File: src/rtl/fetch_redirect_ctrl_pkg.sv
// Shared fetch-side constants: PC-select encodings, reset vector and fetch FSM states.
// Imported by the redirect controller and its interface.
package fetch_redirect_ctrl_pkg;

    localparam logic [1:0]  PC_SEL_PC4 = 2'b00;
    localparam logic [1:0]  PC_SEL_JAL = 2'b01;
    localparam logic [1:0]  PC_SEL_BRJ = 2'b10;

    localparam logic [31:0] PC_RESET   = 32'h0000_2000;

    typedef enum logic {
        RUN  = 1'b0,
        PEND = 1'b1
    } fetch_state_e;

endpackage

File: src/rtl/fetch_redirect_ctrl_if.sv
// Bundle between the core pipeline (master) and the fetch redirect controller (slave).
// Carries the stall and PC-select inputs and the fetch address / kill outputs.
interface fetch_redirect_ctrl_if;

    logic        pipe_stall_i;
    logic        if_stall_i;
    logic [1:0]  pc_select_i;
    logic [31:0] jal_target_ID_i;
    logic [31:0] br_target_X_i;
    logic [31:0] pc_next_o;
    logic [31:0] pc_IF_o;
    logic        ctrl_kill_ID_o;
    logic        ctrl_kill_X_o;
    logic        redirect_pend_o;

    modport slave (
        input  pipe_stall_i, if_stall_i, pc_select_i, jal_target_ID_i, br_target_X_i,
        output pc_next_o, pc_IF_o, ctrl_kill_ID_o, ctrl_kill_X_o, redirect_pend_o
    );

    modport master (
        output pipe_stall_i, if_stall_i, pc_select_i, jal_target_ID_i, br_target_X_i,
        input  pc_next_o, pc_IF_o, ctrl_kill_ID_o, ctrl_kill_X_o, redirect_pend_o
    );

endinterface

File: src/rtl/fetch_redirect_ctrl.sv
// Fetch PC sequencer: owns pc_IF, buffers redirects that arrive during an I-cache
// stall, and generates the ID/X kill bits that squash wrong-path instructions.
module fetch_redirect_ctrl
    import fetch_redirect_ctrl_pkg::*;
#(
    parameter logic [31:0] RESET_PC = PC_RESET
) (
    input  logic                   clk,
    input  logic                   reset,
    fetch_redirect_ctrl_if.slave   fr
);

    fetch_state_e state_q, state_d;
    logic [31:0]  pc_if_q, pc_if_d;
    logic [31:0]  pend_pc_q, pend_pc_d;
    logic         kill_id_q, kill_id_d;
    logic         kill_x_q, kill_x_d;

    logic         redir_x, redir_j, redir;
    logic [31:0]  tgt;
    logic [31:0]  pc_next;

    // A freeze masks the redirect inputs entirely; X re-presents them afterwards.
    always_comb begin
        redir_x = ~fr.pipe_stall_i & (fr.pc_select_i == PC_SEL_BRJ);
        redir_j = ~fr.pipe_stall_i & (fr.pc_select_i == PC_SEL_JAL) & ~kill_id_q;
        redir   = redir_x | redir_j;
        tgt     = redir_x ? fr.br_target_X_i : fr.jal_target_ID_i;
    end

    always_comb begin
        state_d   = state_q;
        pc_if_d   = pc_if_q;
        pend_pc_d = pend_pc_q;
        kill_id_d = kill_id_q;
        kill_x_d  = kill_x_q;

        if (redir)
            pc_next = tgt;
        else if (state_q == PEND)
            pc_next = pend_pc_q;
        else
            pc_next = pc_if_q + 32'd4;

        if (!fr.pipe_stall_i) begin
            // PEND term squashes the stale-path word returning as the buffered target issues.
            kill_id_d = redir | fr.if_stall_i | (state_q == PEND);
            kill_x_d  = kill_id_q | redir_x;
            if (!fr.if_stall_i) begin
                pc_if_d = pc_next;
                state_d = RUN;
            end else if (redir) begin
                pend_pc_d = tgt;
                state_d   = PEND;
            end
        end
    end

    always_ff @(posedge clk) begin
        if (reset) begin
            state_q   <= RUN;
            pc_if_q   <= RESET_PC;
            pend_pc_q <= RESET_PC;
            kill_id_q <= 1'b1;
            kill_x_q  <= 1'b1;
        end else begin
            state_q   <= state_d;
            pc_if_q   <= pc_if_d;
            pend_pc_q <= pend_pc_d;
            kill_id_q <= kill_id_d;
            kill_x_q  <= kill_x_d;
        end
    end

    assign fr.pc_next_o       = reset ? RESET_PC : pc_next;
    assign fr.pc_IF_o         = pc_if_q;
    assign fr.ctrl_kill_ID_o  = kill_id_q;
    assign fr.ctrl_kill_X_o   = kill_x_q;
    assign fr.redirect_pend_o = (state_q == PEND);

endmodule

File: src/flat_wrapper.sv
// flat-port wrapper written by rule: the top's interface ports become plain ports
module fetch_redirect_ctrl_flat import fetch_redirect_ctrl_pkg::*;
#(
    parameter logic [31:0] RESET_PC = PC_RESET
)
  (clk, reset, fr_pipe_stall_i, fr_if_stall_i, fr_pc_select_i, fr_jal_target_ID_i, fr_br_target_X_i, fr_pc_next_o, fr_pc_IF_o, fr_ctrl_kill_ID_o, fr_ctrl_kill_X_o, fr_redirect_pend_o);
  fetch_redirect_ctrl_if fr_i ();
  input  logic clk;
  input  logic reset;
  input wire logic [$bits(fr_i.pipe_stall_i)-1:0] fr_pipe_stall_i;
  input wire logic [$bits(fr_i.if_stall_i)-1:0] fr_if_stall_i;
  input wire logic [$bits(fr_i.pc_select_i)-1:0] fr_pc_select_i;
  input wire logic [$bits(fr_i.jal_target_ID_i)-1:0] fr_jal_target_ID_i;
  input wire logic [$bits(fr_i.br_target_X_i)-1:0] fr_br_target_X_i;
  output wire logic [$bits(fr_i.pc_next_o)-1:0] fr_pc_next_o;
  output wire logic [$bits(fr_i.pc_IF_o)-1:0] fr_pc_IF_o;
  output wire logic [$bits(fr_i.ctrl_kill_ID_o)-1:0] fr_ctrl_kill_ID_o;
  output wire logic [$bits(fr_i.ctrl_kill_X_o)-1:0] fr_ctrl_kill_X_o;
  output wire logic [$bits(fr_i.redirect_pend_o)-1:0] fr_redirect_pend_o;
  assign fr_i.pipe_stall_i = fr_pipe_stall_i;
  assign fr_i.if_stall_i = fr_if_stall_i;
  assign fr_i.pc_select_i = fr_pc_select_i;
  assign fr_i.jal_target_ID_i = fr_jal_target_ID_i;
  assign fr_i.br_target_X_i = fr_br_target_X_i;
  assign fr_pc_next_o = fr_i.pc_next_o;
  assign fr_pc_IF_o = fr_i.pc_IF_o;
  assign fr_ctrl_kill_ID_o = fr_i.ctrl_kill_ID_o;
  assign fr_ctrl_kill_X_o = fr_i.ctrl_kill_X_o;
  assign fr_redirect_pend_o = fr_i.redirect_pend_o;
  fetch_redirect_ctrl #(.RESET_PC(RESET_PC)) u_core (.clk(clk), .reset(reset), .fr(fr_i));
endmodule
File: config.mk
export PLATFORM = ihp-sg13g2
export DESIGN_NAME = fetch_redirect_ctrl_flat
export DESIGN_NICKNAME = d
export VERILOG_FILES = /design/src/rtl/fetch_redirect_ctrl_pkg.sv /design/src/rtl/fetch_redirect_ctrl_if.sv /design/src/rtl/fetch_redirect_ctrl.sv /design/src/flat_wrapper.sv
export SDC_FILE = /design/constraint.sdc
export NUM_CORES = 1
export LEC_CHECK = 0
export BUFFER_PORTS_ARGS = -buffer_cell sg13g2_buf_1
export CELL_PAD_IN_SITES_DETAIL_PLACEMENT = 1
export CELL_PAD_IN_SITES_GLOBAL_PLACEMENT = 1
export CORE_ASPECT_RATIO = 1.2
export CORE_MARGIN = 25
export CORE_UTILIZATION = 45
export CTS_CLUSTER_SIZE = 7
export DETAILED_ROUTE_END_ITERATION = 12
export GPL_TIMING_DRIVEN = 0
export PLACE_DENSITY_LB_ADDON = 0.08
export SYNTH_ARGS = -nofsm -noshare
export SYNTH_HDL_FRONTEND = slang
export SYNTH_SLANG_ARGS = --single-unit
File: constraint.sdc
create_clock -name clk -period 4.66 [get_ports clk]
set_input_delay 0.932 -clock clk [delete_from_list [all_inputs] [get_ports clk]]
set_output_delay 0.932 -clock clk [all_outputs]
set_load 0.05 [all_outputs]
**Word level (Yosys, flattened, before mapping)**

Cells that the tools add are included.

- Flip-flop bits (word level): 67
- Output and inout port bits: 67
- Word-level logic and storage cells: 28

- Add/sub/neg operators: 1
- Equal/unequal tests: 3
- Mux-type cells: 6
- Bitwise operators: 10
- Reduce and logical (&&, ||, !) cells: 3

Operator list:

| kind | number |
|---|---|
| $mux W32 | 4 |
| $add A32 B3 Y32 const B | 1 |
| $or A1 B1 Y1 | 4 |
| $reduce_and A2 Y1 | 2 |
| $and A1 B1 Y1 | 3 |
| $not A1 Y1 | 3 |
| $reduce_and A3 Y1 | 1 |
| $eq A2 B1 Y1 const B | 1 |
| $eq A2 B2 Y1 const B | 1 |
| $mux W1 | 2 |
| $ne A2 B1 Y1 const B | 1 |

**Logic depth before layout (Yosys ltp)**

Gate-level depths: netlist of the first run.

- Depth in word-level cells: 6
- Depth in mapped cells: 9

**Least setup slack after synthesis of the first run**

No wires, ideal clock.

- Path kind: input-to-output
- From: input port fr_pc_select_i[1]
- To: output port fr_pc_next_o[30]
- Data arrival time: 2.211 ns
- Data required time: 3.728 ns
- Setup slack: 1.517 ns
- Stages on the path: 7
- Buffers on the path: 3
- Cells stage by stage: nor2b_1 > buf_1 > a221oi_1 > buf_2 > buf_2 > nand2_1 > o21ai_1

- Longest elaborated chain between the ends: 6
- Elaborated cells on any way between the ends: 9
- Those cells by class: eq/ne (2); mux (3); bitwise (4)

Ends and longest elaborated chain:

| element | line | text |
|---|---|---|
| from (decl) | flat_wrapper.sv:12 | `input wire logic [$bits(fr_i.pc_select_i)-1:0] fr_pc_select_i;` |
| $eq A2 B1 Y1 | fetch_redirect_ctrl.sv:26 | `redir_j = ~fr.pipe_stall_i & (fr.pc_select_i == PC_SEL_JAL) & ~kill_id_q;` |
| $and A1 B1 Y1 (2 in a row) | fetch_redirect_ctrl.sv:26 |  |
| $or A1 B1 Y1 | fetch_redirect_ctrl.sv:27 | `redir = redir_x \| redir_j;` |
| $mux W32 * | fetch_redirect_ctrl.sv:38 | `if (redir)` |
| $mux W32 * | fetch_redirect_ctrl.sv:75 | `assign fr.pc_next_o = reset ? RESET_PC : pc_next;` |
| to (decl) | flat_wrapper.sv:15 | `output wire logic [$bits(fr_i.pc_next_o)-1:0] fr_pc_next_o;` |

Every way passes the cells marked *; elsewhere a longest branch is shown, timed or not.

**Worst setup path after layout of the first run**

- From: input port fr_pc_select_i[1]
- To: output port fr_pc_next_o[31]

The elaborated chain is that of the path after synthesis.

==> results of run 1 <==
-- stage by stage --
step	area, um2	hold WS [ns]	power [mW]	util	setup WS (ns)
floorplan	9988	0.2893	0.9679	-	1.517
global placement	10960	0.2992	1.043	0.5358	1.042
detailed placement	11360	0.3043	1.065	0.5553	0.7027
CTS	12180	0.3156	1.820	0.5954	0.6896
global route	12180	0.3318	1.874	0.5954	0.5240
finish	12180	0.3179	1.819	0.5954	0.6179
-- final timing paths --
| path | end | slack, ns |
|---|---|---|
| setup reg to reg | u_core.fr.pc_IF_o[15]$_SDFFE_PP0P_ | 2.55 |
| setup / recovery | fr_pc_next_o[31] | 0.62 |
| hold reg to reg | u_core.pend_pc_q[26]$_SDFFE_PP0P_ | 0.32 |
| hold / removal | u_core.pend_pc_q[26]$_SDFFE_PP0P_ | 0.32 |
-- layout by cell type, fill, tap and decap left out, types with 3 or more instances in the layout --
master and count:
nor4_1 8, nand2b_1 10, a21oi_1 36, nor3_1 44, or4_1 6, dfrbpq_1 67
buf_8 3, nand3_1 25, nand3b_1 6, buf_16 16, nand4_1 21, and2_1 23
inv_1 28, and4_1 5, xnor2_1 11, or3_1 4, a221oi_1 24, xor2_1 10
a21o_1 12, a22oi_1 9, nand2_1 50, and3_1 28, nor2b_1 13, buf_2 21
tiehi 67, nor2_1 89, o21ai_1 60, buf_1 234, or2_1 18, mux2_1 31
-- flip-flops by register name, indices dropped and copies added (netlist names) --
name	count
u_core.fr.ctrl_kill_X_o	1
u_core.pend_pc_q	32
u_core.fr.ctrl_kill_ID_o	1
u_core.fr.pc_IF_o	32
u_core.fr.redirect_pend_o	1
-- power breakdown --
| part | internal [mW] | total (mW) | switching (mW) |
|---|---|---|---|
| clock | 0.522 | 0.755 | 0.232 |
| sequential | 0.804 | 0.817 | 0.0135 |
| combinational | 0.0743 | 0.248 | 0.173 |
| total | 1.40 | 1.82 | 0.419 |
-- area by class of cell --
type                    instances  area share
inverters                      15    0.006703
tie cells                      67     0.03992
flip-flops and latches         67      0.2695
repair buffers                189      0.1126
clock buffers                  17     0.06152
plain buffers                  69     0.04752
multi-input cells             546      0.4564
clock inverters                13    0.005810
-- cell families (layout without fill, tap and decap cells) --
logic type,after synthesis,after routing,share of synthesized area
AND/OR/NAND/NOR,353,353,0.3389
other,1,67,0.0007632
AO/OA/AOI/OAI,141,141,0.1545
buffers and inverters,84,303,0.06945
multiplexers,31,31,0.05915
XOR/XNOR,21,21,0.03206
flip-flops,67,67,0.3452
-- critical path: stages --
cell,delay (ns)
buf_1,0.08
nor2b_1,0.11
buf_1,0.12
buf_1,0.18
a221oi_1,0.20
buf_2,0.14
buf_1,0.22
buf_2,0.16
buf_1,0.19
nand2_1,0.12
buf_1,0.23
o21ai_1,0.19
buf_1,0.25
-- routing by layer --
layer   global-route usage  vias to the layer above  wire length, um
Metal5                   0                        -               40
Metal4             0.01116                        2             3146
Metal3              0.2016                      409            16270
Metal2              0.3086                     3190            17050
Metal1                   -                     3023                -
==> summary.md, run 1 <==
| Metric | Value |
|---|---|
| Filler cells | 1536 |
| Syn Std Cell Area | 9509 um2 |
| Chip width | 182.7 um |
| Layout net count | 1042 |
| Post_cts resized | 0 |
| Hold_sp | u_core.pend_pc_q[26]$_SDFFE_PP0P_ |
| GP Congestion | 0.5473 |
| Hold buffer count at cts | 0 |
| Vias in the first global route | 6628 |
| Commonest cells post-synth | 89 x nor2_1, 67 x dfrbpq_1, 60 x o21ai_1 |
| Syn avg cell area | 13.62 um2 |
| DP HPWL | 29710 um |
| Synth Register Bits | 67 |
| Final Hold Vio Count | 0 |
| Slew HR | 0.8025 |
| Max-fanout violation count | 1 |
| Ratio of cells with drive above 1 in the final layout | 0.04476 |
| Die height | 209.2 um |
| Sequential fraction of the synthesis area | 0.3452 |
| Pre-Repair DR Iteration Count | 5 |
| Worst Hold Path Cells | 2 |
| Period utilization | 0.8674 |
| Fmax | 247.4 MHz |
| Num tapcells | 0 |
| First-pass GRT wire length | 53010 um |
| Area delta synth->final | 28.09% |
| Clock sink count | 67 |
| Htree depth | 4 |
| GRT Util Overall | 0.1274 |
| Fin cells | 983 |
| Avg Vias per Cell | 6.739 |
| Overall routed net length | 36500 um |
| Most common cell in the netlist | nor2_1 |
| Worst skew pair latency | 0.30 ns |
| Status | finished with violations |
| Initial drt markers | 575 |
| Setup_tns | 0 ns |
| Max Slew Vio Count | 0 |
| Worst Setup Start Kind | input pin |
| Vias | 6624 |
| Clk pin slew, worst setup/hold paths | 0.03 ns |
| DRC | 0 |
| Worst-case clock buffer depth | 2 |
| Reg2Reg Launch Point | u_core.fr.ctrl_kill_ID_o$_SDFFE_PP1N_ |
| CP endpoint kind | output port |
| CTS tree | built |
| Main flop type after synthesis | dfrbpq_1 |
| Critical Path Source | fr_pc_select_i[1] |
| Req. time, crit path | 3.73 ns |
| Synth Instances | 698 |
| TritonCTS Buffers | 17 |
| Register area | 3282 um2 |
| Pwr/cell area | 149.4 nW/um2 |
| Largest net degree at the start of global routing | 17 |
| Avg WL per Cell | 37.13 um |
| Final setup viols | 0 |
| HP Class | reg -> reg |
| Unrepaired setup endpoints after global routing | false |
| Total gr overflow | 0 |
| Max-cap violations | 0 |
| I/O Buffers | 134 |
| Top cell type's share of synthesized area | 0.3452 |
| Yosys warns | 1 |
| Final min period | 4.042 ns |
| Die area | 38230 um2 |
| Worst Path Max Fanout | 8 |
| Multi-input gate area | 5559 um2 |
| Initial antenna violation count | 0 |
| Number of distinct library cells after synthesis | 33 |
| Core Footprint | 20460 um2 |
| ANT cells | 0 |
| WP data arrival | 3.11 ns |
| Synth top area cells | dfrbpq_1 35%, nor2_1 6.8%, mux2_1 5.9% |
| LEAKAGE | 466.7 nW |
| Clock root buffer | buf_8 |
| Post-synth top area cell | dfrbpq_1 |
| Final ANT Viol Nets | 0 |
| CP Class | in -> out |
| I/O pin cnt | 137 |
| Maximum vdd ir drop | 6.785 mV |
| Placed Instances | 953 |
| Clock Skew | 0.007951 ns |
| Post-CTS Setup Inserts | 0 |
| Failing checks | fanout limit |
| Num rows | 41 |
| Worst slew pin tran | 0.4952 ns |
| R2R cell count | 10 |
| Starting Density | 0.4648 |
Note: power is estimated with default switching activity, not from simulation.
==> run 2: changes to the inputs <==
Settings changed: CELL_PAD_IN_SITES_GLOBAL_PLACEMENT 1 to 2, CORE_UTILIZATION 45 to 37, CTS_BUF_LIST set to sg13g2_buf_4.
==> run 2 against run 1 <==
Compared with the run above: the run still ends with fanout limit unresolved; fmax down 0.81%; cell count unchanged; flip-flop and latch count unchanged; routed wire length rose by 1.4%; sequential power about the same; via count fell by 3.5%; register-to-register slack improved by 0.04 ns; critical path depth is the same; setup slack got worse by 0.033 ns; first-iteration DRC count decreased by 9.6%.
==> summary.md, run 2 (synthesis gave the netlist of run 1 again) <==
| Metric | Value |
|---|---|
| Status | finished with violations |
| Failing checks | fanout limit |
| Post-CTS Setup Inserts | 0 (unchanged) |
| Pre-Repair DR Iteration Count | 5 (unchanged) |
| Num rows | 46 (+12%) |
| Maximum vdd ir drop | 1.339 mV (-80%) |
| Final Hold Vio Count | 0 (unchanged) |
| GP Congestion | 0.5458 (-0.27%) |
| Total gr overflow | 0 (unchanged) |
| I/O pin cnt | 137 (unchanged) |
| Clock sink count | 67 (unchanged) |
| Clk pin slew, worst setup/hold paths | 0.05 ns (+0.02 ns) |
| Core Footprint | 25290 um2 (+24%) |
| Req. time, crit path | 3.73 ns (about the same) |
| WP data arrival | 3.14 ns (+0.03 ns) |
| Htree depth | 4 (unchanged) |
| Fmax | 245.4 MHz (-0.81%) |
| End of the critical path | fr_pc_next_o[30] |
| Worst Setup Start Kind | input pin |
| Clock root buffer | buf_4 |
| Most common cell after layout, fill and taps aside | buf_1 |
| Starting Density | 0.3760 (-0.08881) |
| Overall routed net length | 37020 um (+1.4%) |
| RR Endpoint | u_core.fr.pc_IF_o[14]$_SDFFE_PP0P_ |
| CP endpoint kind | output port |
| Worst Path Max Fanout | 8 (unchanged) |
| Vias in the first global route | 6455 (-2.6%) |
| CP Class | in -> out |
| Avg Vias per Cell | 6.503 (-3.5%) |
| Worst slew pin tran | 0.4807 ns (-0.01447 ns) |
| Max Slew Vio Count | 0 (unchanged) |
| Ratio of cells with drive above 1 in the final layout | 0.04476 (unchanged) |
| Setup_tns | 0 ns (unchanged) |
| Hold buffer count at cts | 0 (unchanged) |
| Die area | 44300 um2 (+16%) |
| Slew HR | 0.8083 (+0.005771) |
| Num tapcells | 0 (unchanged) |
| Final ANT Viol Nets | 0 (unchanged) |
| Worst skew pair latency | 0.30 ns (about the same) |
| Avg WL per Cell | 37.66 um (+1.4%) |
| TritonCTS Buffers | 17 (unchanged) |
| DP HPWL | 30360 um (+2.2%) |
| Area delta synth->final | 22.80% |
| LEAKAGE | 793.8 nW (+70%) |
| ANT cells | 0 (unchanged) |
| Period utilization | 0.8745 (+0.007116) |
| Critical Path Source | fr_pc_select_i[1] |
| Largest stage delay on the critical path | 0.26 ns (about the same) |
| Layout net count | 1042 (unchanged) |
| Clock Skew | 0.007567 ns (-0.0003834 ns) |
| Vias | 6392 (-3.5%) |
| Commonest non-fill, non-tap cells in the layout | 234 x buf_1, 89 x nor2_1, 67 x dfrbpq_1, 67 x tiehi, 60 x o21ai_1 |
| Final min period | 4.075 ns (+0.03316 ns) |
| Chip width | 196.3 um (+7.5%) |
| HP Class | reg -> reg |
| First-pass GRT wire length | 53260 um (+0.46%) |
| Reg2Reg Launch Point | u_core.fr.ctrl_kill_ID_o$_SDFFE_PP1N_ |
| Initial drt markers | 520 (-9.6%) |
| Slowest cell on the critical path | buf_1 |
| DRC | 0 (unchanged) |
| Final setup viols | 0 (unchanged) |
| Post_cts resized | 0 (unchanged) |
| Max-fanout violation count | 1 (unchanged) |
| GRT Util Overall | 0.1111 (-0.01629) |
| Unrepaired setup endpoints after global routing | false |
| Pwr/cell area | 117.3 nW/um2 (-22%) |
| R2R cell count | 10 (unchanged) |
| Crit-path most repeated cell | buf_1 |
| Max-cap violations | 0 (unchanged) |
| Placed Instances | 953 (unchanged) |
| Largest net degree at the start of global routing | 17 (unchanged) |
| Cells along the critical path | buf_1 > nor2b_1 > buf_1 > buf_1 > a221oi_1 > buf_2 > buf_1 > buf_2 > buf_1 > nand2_1 > buf_1 > o21ai_1 > buf_1 |
| Worst-case clock buffer depth | 2 (unchanged) |
| Fin cells | 983 (unchanged) |
| I/O Buffers | 134 (unchanged) |
| Die height | 225.6 um (+7.8%) |
| Initial antenna violation count | 0 (unchanged) |
| Worst R2R Setup Slack | 2.59 ns (+0.04 ns) |
| CTS tree | built |
-- run 2: power breakdown --
part,internal [mW],switching [mW],total (mW)
Combinational,0.0742,0.170,0.244
Sequential,0.800,0.0140,0.814
Clock,0.141,0.169,0.311
Total,1.02,0.353,1.37
-- run 2: through the flow --
| stage | util | hold WS [ns] | instance area, um2 | worst slack [ns] | total power, mW |
|---|---|---|---|---|---|
| floorplan | - | 0.2893 | 9988 | 1.517 | 0.9679 |
| global placement | 0.4334 | 0.3008 | 10960 | 1.021 | 1.048 |
| detailed placement | 0.4492 | 0.3074 | 11360 | 0.6658 | 1.066 |
| CTS | 0.4618 | 0.3202 | 11680 | 0.6592 | 1.372 |
| global route | 0.4618 | 0.3380 | 11680 | 0.4936 | 1.423 |
| finish | 0.4618 | 0.3151 | 11680 | 0.5848 | 1.369 |
-- run 2: cell type report --
| cell class | count | area (um2) |
|---|---|---|
| Buffer | 69 | 578.8 |
| Clock buffer | 17 | 246.8 |
| Clock inverter | 13 | 70.76 |
| Fill cell | 1934 | 13610 |
| Inverter | 15 | 81.65 |
| Multi-Input combinational cell | 546 | 5559 |
| Sequential cell | 67 | 3282 |
| Tie cell | 67 | 486.3 |
| Timing Repair Buffer | 189 | 1372 |
-- run 2: per-layer routing --
layer   up-vias  routed length (um)  share of wire  track usage
Metal3      280               15420           0.42       0.1612
Metal1     3019                   -              -            -
Metal2     3085               19460           0.53       0.2942
Metal5        -                  50         0.0014            0
Metal4        8                2092          0.057     0.004082
-- run 2: worst min-delay path by stage --
stage          slack (ns)                         startpoint                           endpoint  cells past startpoint
2_1_floorplan        0.29  u_core.pend_pc_q[27]$_SDFFE_PP0P_  u_core.pend_pc_q[27]$_SDFFE_PP0P_                      2
3_3_place_gp         0.30   u_core.pend_pc_q[5]$_SDFFE_PP0P_   u_core.pend_pc_q[5]$_SDFFE_PP0P_                      2
3_5_place_dp         0.31  u_core.pend_pc_q[25]$_SDFFE_PP0P_  u_core.pend_pc_q[25]$_SDFFE_PP0P_                      2
4_1_cts              0.32  u_core.pend_pc_q[25]$_SDFFE_PP0P_  u_core.pend_pc_q[25]$_SDFFE_PP0P_                      2
5_1_grt              0.34   u_core.pend_pc_q[8]$_SDFFE_PP0P_   u_core.pend_pc_q[8]$_SDFFE_PP0P_                      2
6_report             0.32  u_core.fr.pc_IF_o[1]$_SDFFE_PP0P_  u_core.fr.pc_IF_o[1]$_SDFFE_PP0P_                      2
-- run 2: critical path, delay by kind of cell --
kind | cells | cell delay [ns]
simple gates | 2 | 0.22
compound gates | 2 | 0.43
buf+inv | 9 | 1.56
==> run 3: changes to the inputs <==
Settings changed: REMOVE_ABC_BUFFERS set to 1.
==> run 3 against run 2 <==
Compared with the run above: setup slack got worse by 0.18 ns; the run still ends with fanout limit unresolved; largest power group unchanged; sequential power about the same; largest cell class unchanged; first-iteration DRC count is 43% lower.
==> summary.md, run 3 (synthesis gave the netlist of run 1 again) <==
| Metric | Value |
|---|---|
| LEAKAGE | 807.3 nW (+1.7%) |
| Ratio of cells with drive above 1 in the final layout | 0.02110 (-0.02366) |
| Area delta synth->final | 19.31% |
| Max-cap violations | 0 (unchanged) |
| GRT Util Overall | 0.1014 (-0.009689) |
| Pre-Repair DR Iteration Count | 4 (-1) |
| Worst slew pin tran | 0.5108 ns (+0.03006 ns) |
| Overall power | 1.354 mW (-1.1%) |
| Slew HR | 0.7963 (-0.01199) |
| Die area | 44300 um2 (unchanged) |
| Pwr/cell area | 119.3 nW/um2 (+1.8%) |
| Clk pin slew, worst setup/hold paths | 0.04 ns (about the same) |
| Final ANT Viol Nets | 0 (unchanged) |
| Worst Setup Start Kind | input pin |
| Worst Path Max Fanout | 8 (unchanged) |
| Unrepaired setup endpoints after global routing | false |
| DP HPWL | 27140 um (-11%) |
| Chip width | 196.3 um (unchanged) |
| TritonCTS Buffers | 17 (unchanged) |
| Num tapcells | 0 (unchanged) |
| CTS tree | built |
| Status | finished with violations |
| Metal4 routed WL | 1292 um (-38%) |
| Metal2 wire length | 17360 um (-11%) |
| Area after DPL | 11030 um2 (-2.9%) |
| Avg WL per Cell | 35.56 um (-5.6%) |
| Final Hold Vio Count | 0 (unchanged) |
| Die height | 225.6 um (unchanged) |
| Total gr overflow | 0 (unchanged) |
| CP endpoint kind | output port |
| Final setup viols | 0 (unchanged) |
| CP Class | in -> out |
| I/O pin cnt | 137 (unchanged) |
| Failing checks | fanout limit |
| Finished Core Util | 0.4486 (-0.01313) |
| HP Class | reg -> reg |
| Worst-case clock buffer depth | 2 (unchanged) |
| Largest net degree at the start of global routing | 17 (unchanged) |
| I/O Buffers | 136 (+1.5%) |
| Final min period | 4.255 ns (+0.1796 ns) |
| Starting Density | 0.3760 (unchanged) |
| Num rows | 46 (unchanged) |
| Req. time, crit path | 3.73 ns (about the same) |
| Vias in the first global route | 6274 (-2.8%) |
| DR top layer | Metal4 |
| Commonest non-fill, non-tap cells in the layout | 223 x buf_1, 89 x nor2_1, 67 x dfrbpq_1, 67 x tiehi, 60 x o21ai_1 |
| Post_cts resized | 0 (unchanged) |
| Metal3 wire len | 15070 um (-2.3%) |
| Vias | 5968 (-6.6%) |
| Max-fanout violation count | 1 (unchanged) |
| Avg Vias per Cell | 6.295 (-3.2%) |
| Fmax | 235.0 MHz (-4.2%) |
| Layout net count | 1007 (-3.4%) |
| Initial antenna violation count | 0 (unchanged) |
| Maximum vdd ir drop | 2.413 mV (+80%) |
| Hold buffer count at cts | 0 (unchanged) |
| Initial drt markers | 298 (-43%) |
| Max Slew Vio Count | 0 (unchanged) |
| Worst skew pair latency | 0.30 ns (about the same) |
| First-pass GRT wire length | 49740 um (-6.6%) |
| Most common cell after layout, fill and taps aside | buf_1 |
| Period utilization | 0.9131 (+0.03854) |
| Core Footprint | 25290 um2 (unchanged) |
| Overall routed net length | 33720 um (-8.9%) |
| Htree depth | 4 (unchanged) |
| Clock sink count | 67 (unchanged) |
| ANT cells | 0 (unchanged) |
| DRC | 0 (unchanged) |
| Post-route cell area | 11350 um2 (-2.8%) |
| Filler cells | 1953 (+0.98%) |
| WP data arrival | 3.32 ns (+0.18 ns) |
| GP Congestion | 0.5622 (+3.0%) |
| Clock root buffer | buf_4 |
| Post-CTS Setup Inserts | 0 (unchanged) |
| Clock Skew | 0.008722 ns (+0.001155 ns) |
## run 3: path summary, 6_finish.rpt
path / startpoint / slack [ns] / to / cells past startpoint
setup / recovery: fr_pipe_stall_i / 0.41 / fr_pc_next_o[20] / 12
hold / removal: u_core.pend_pc_q[18]$_SDFFE_PP0P_ / 0.32 / u_core.pend_pc_q[18]$_SDFFE_PP0P_ / 2
setup reg to reg: u_core.fr.ctrl_kill_ID_o$_SDFFE_PP1N_ / 2.27 / u_core.pend_pc_q[28]$_SDFFE_PP0P_ / 12
hold reg to reg: u_core.pend_pc_q[18]$_SDFFE_PP0P_ / 0.32 / u_core.pend_pc_q[18]$_SDFFE_PP0P_ / 2
## run 3: final cells by class
type / instances / area, um2 / share of cell area
inverter: 15 / 81.65 / 0.007197
sequential: 67 / 3282 / 0.2893
timing repair buffer: 223 / 1618 / 0.1427
clock buffer: 17 / 246.8 / 0.02175
clock inverter: 13 / 70.76 / 0.006237
multi-input combinational: 546 / 5559 / 0.4900
tie: 67 / 486.3 / 0.04286
## run 3: worst max-delay path, stage by stage
cell and delay (ns):
buf_1 0.08, buf_1 0.28, inv_1 0.23, buf_1 0.23, a221oi_1 0.24, buf_1 0.22, buf_1 0.20, buf_1 0.16
nand2_1 0.12, buf_1 0.22, o21ai_1 0.16, buf_1 0.23
## run 3: layer usage
layer | up-vias | track usage
Metal5 | - | 0
Metal2 | 2853 | 0.2542
Metal1 | 2944 | -
Metal4 | 0 | 0.0004979
Metal3 | 171 | 0.1609
## run 3: through the flow
step                      std cells  TNS (ns)  setup slack (ns)  hold WS, ns
after floorplan                 695         0            0.4005       0.2883
after global placement          831    -65.19            -1.651       0.3009
after detailed placement        918         0            0.4433       0.3055
after CTS                       948         0            0.4060       0.3197
after global routing            948         0            0.2094       0.3366
final                           948         0            0.4052       0.3204
## run 3: report_power, final
part | internal, mW | switching (mW)
clock network | 0.141 | 0.171
registers | 0.800 | 0.0160
logic | 0.0682 | 0.157
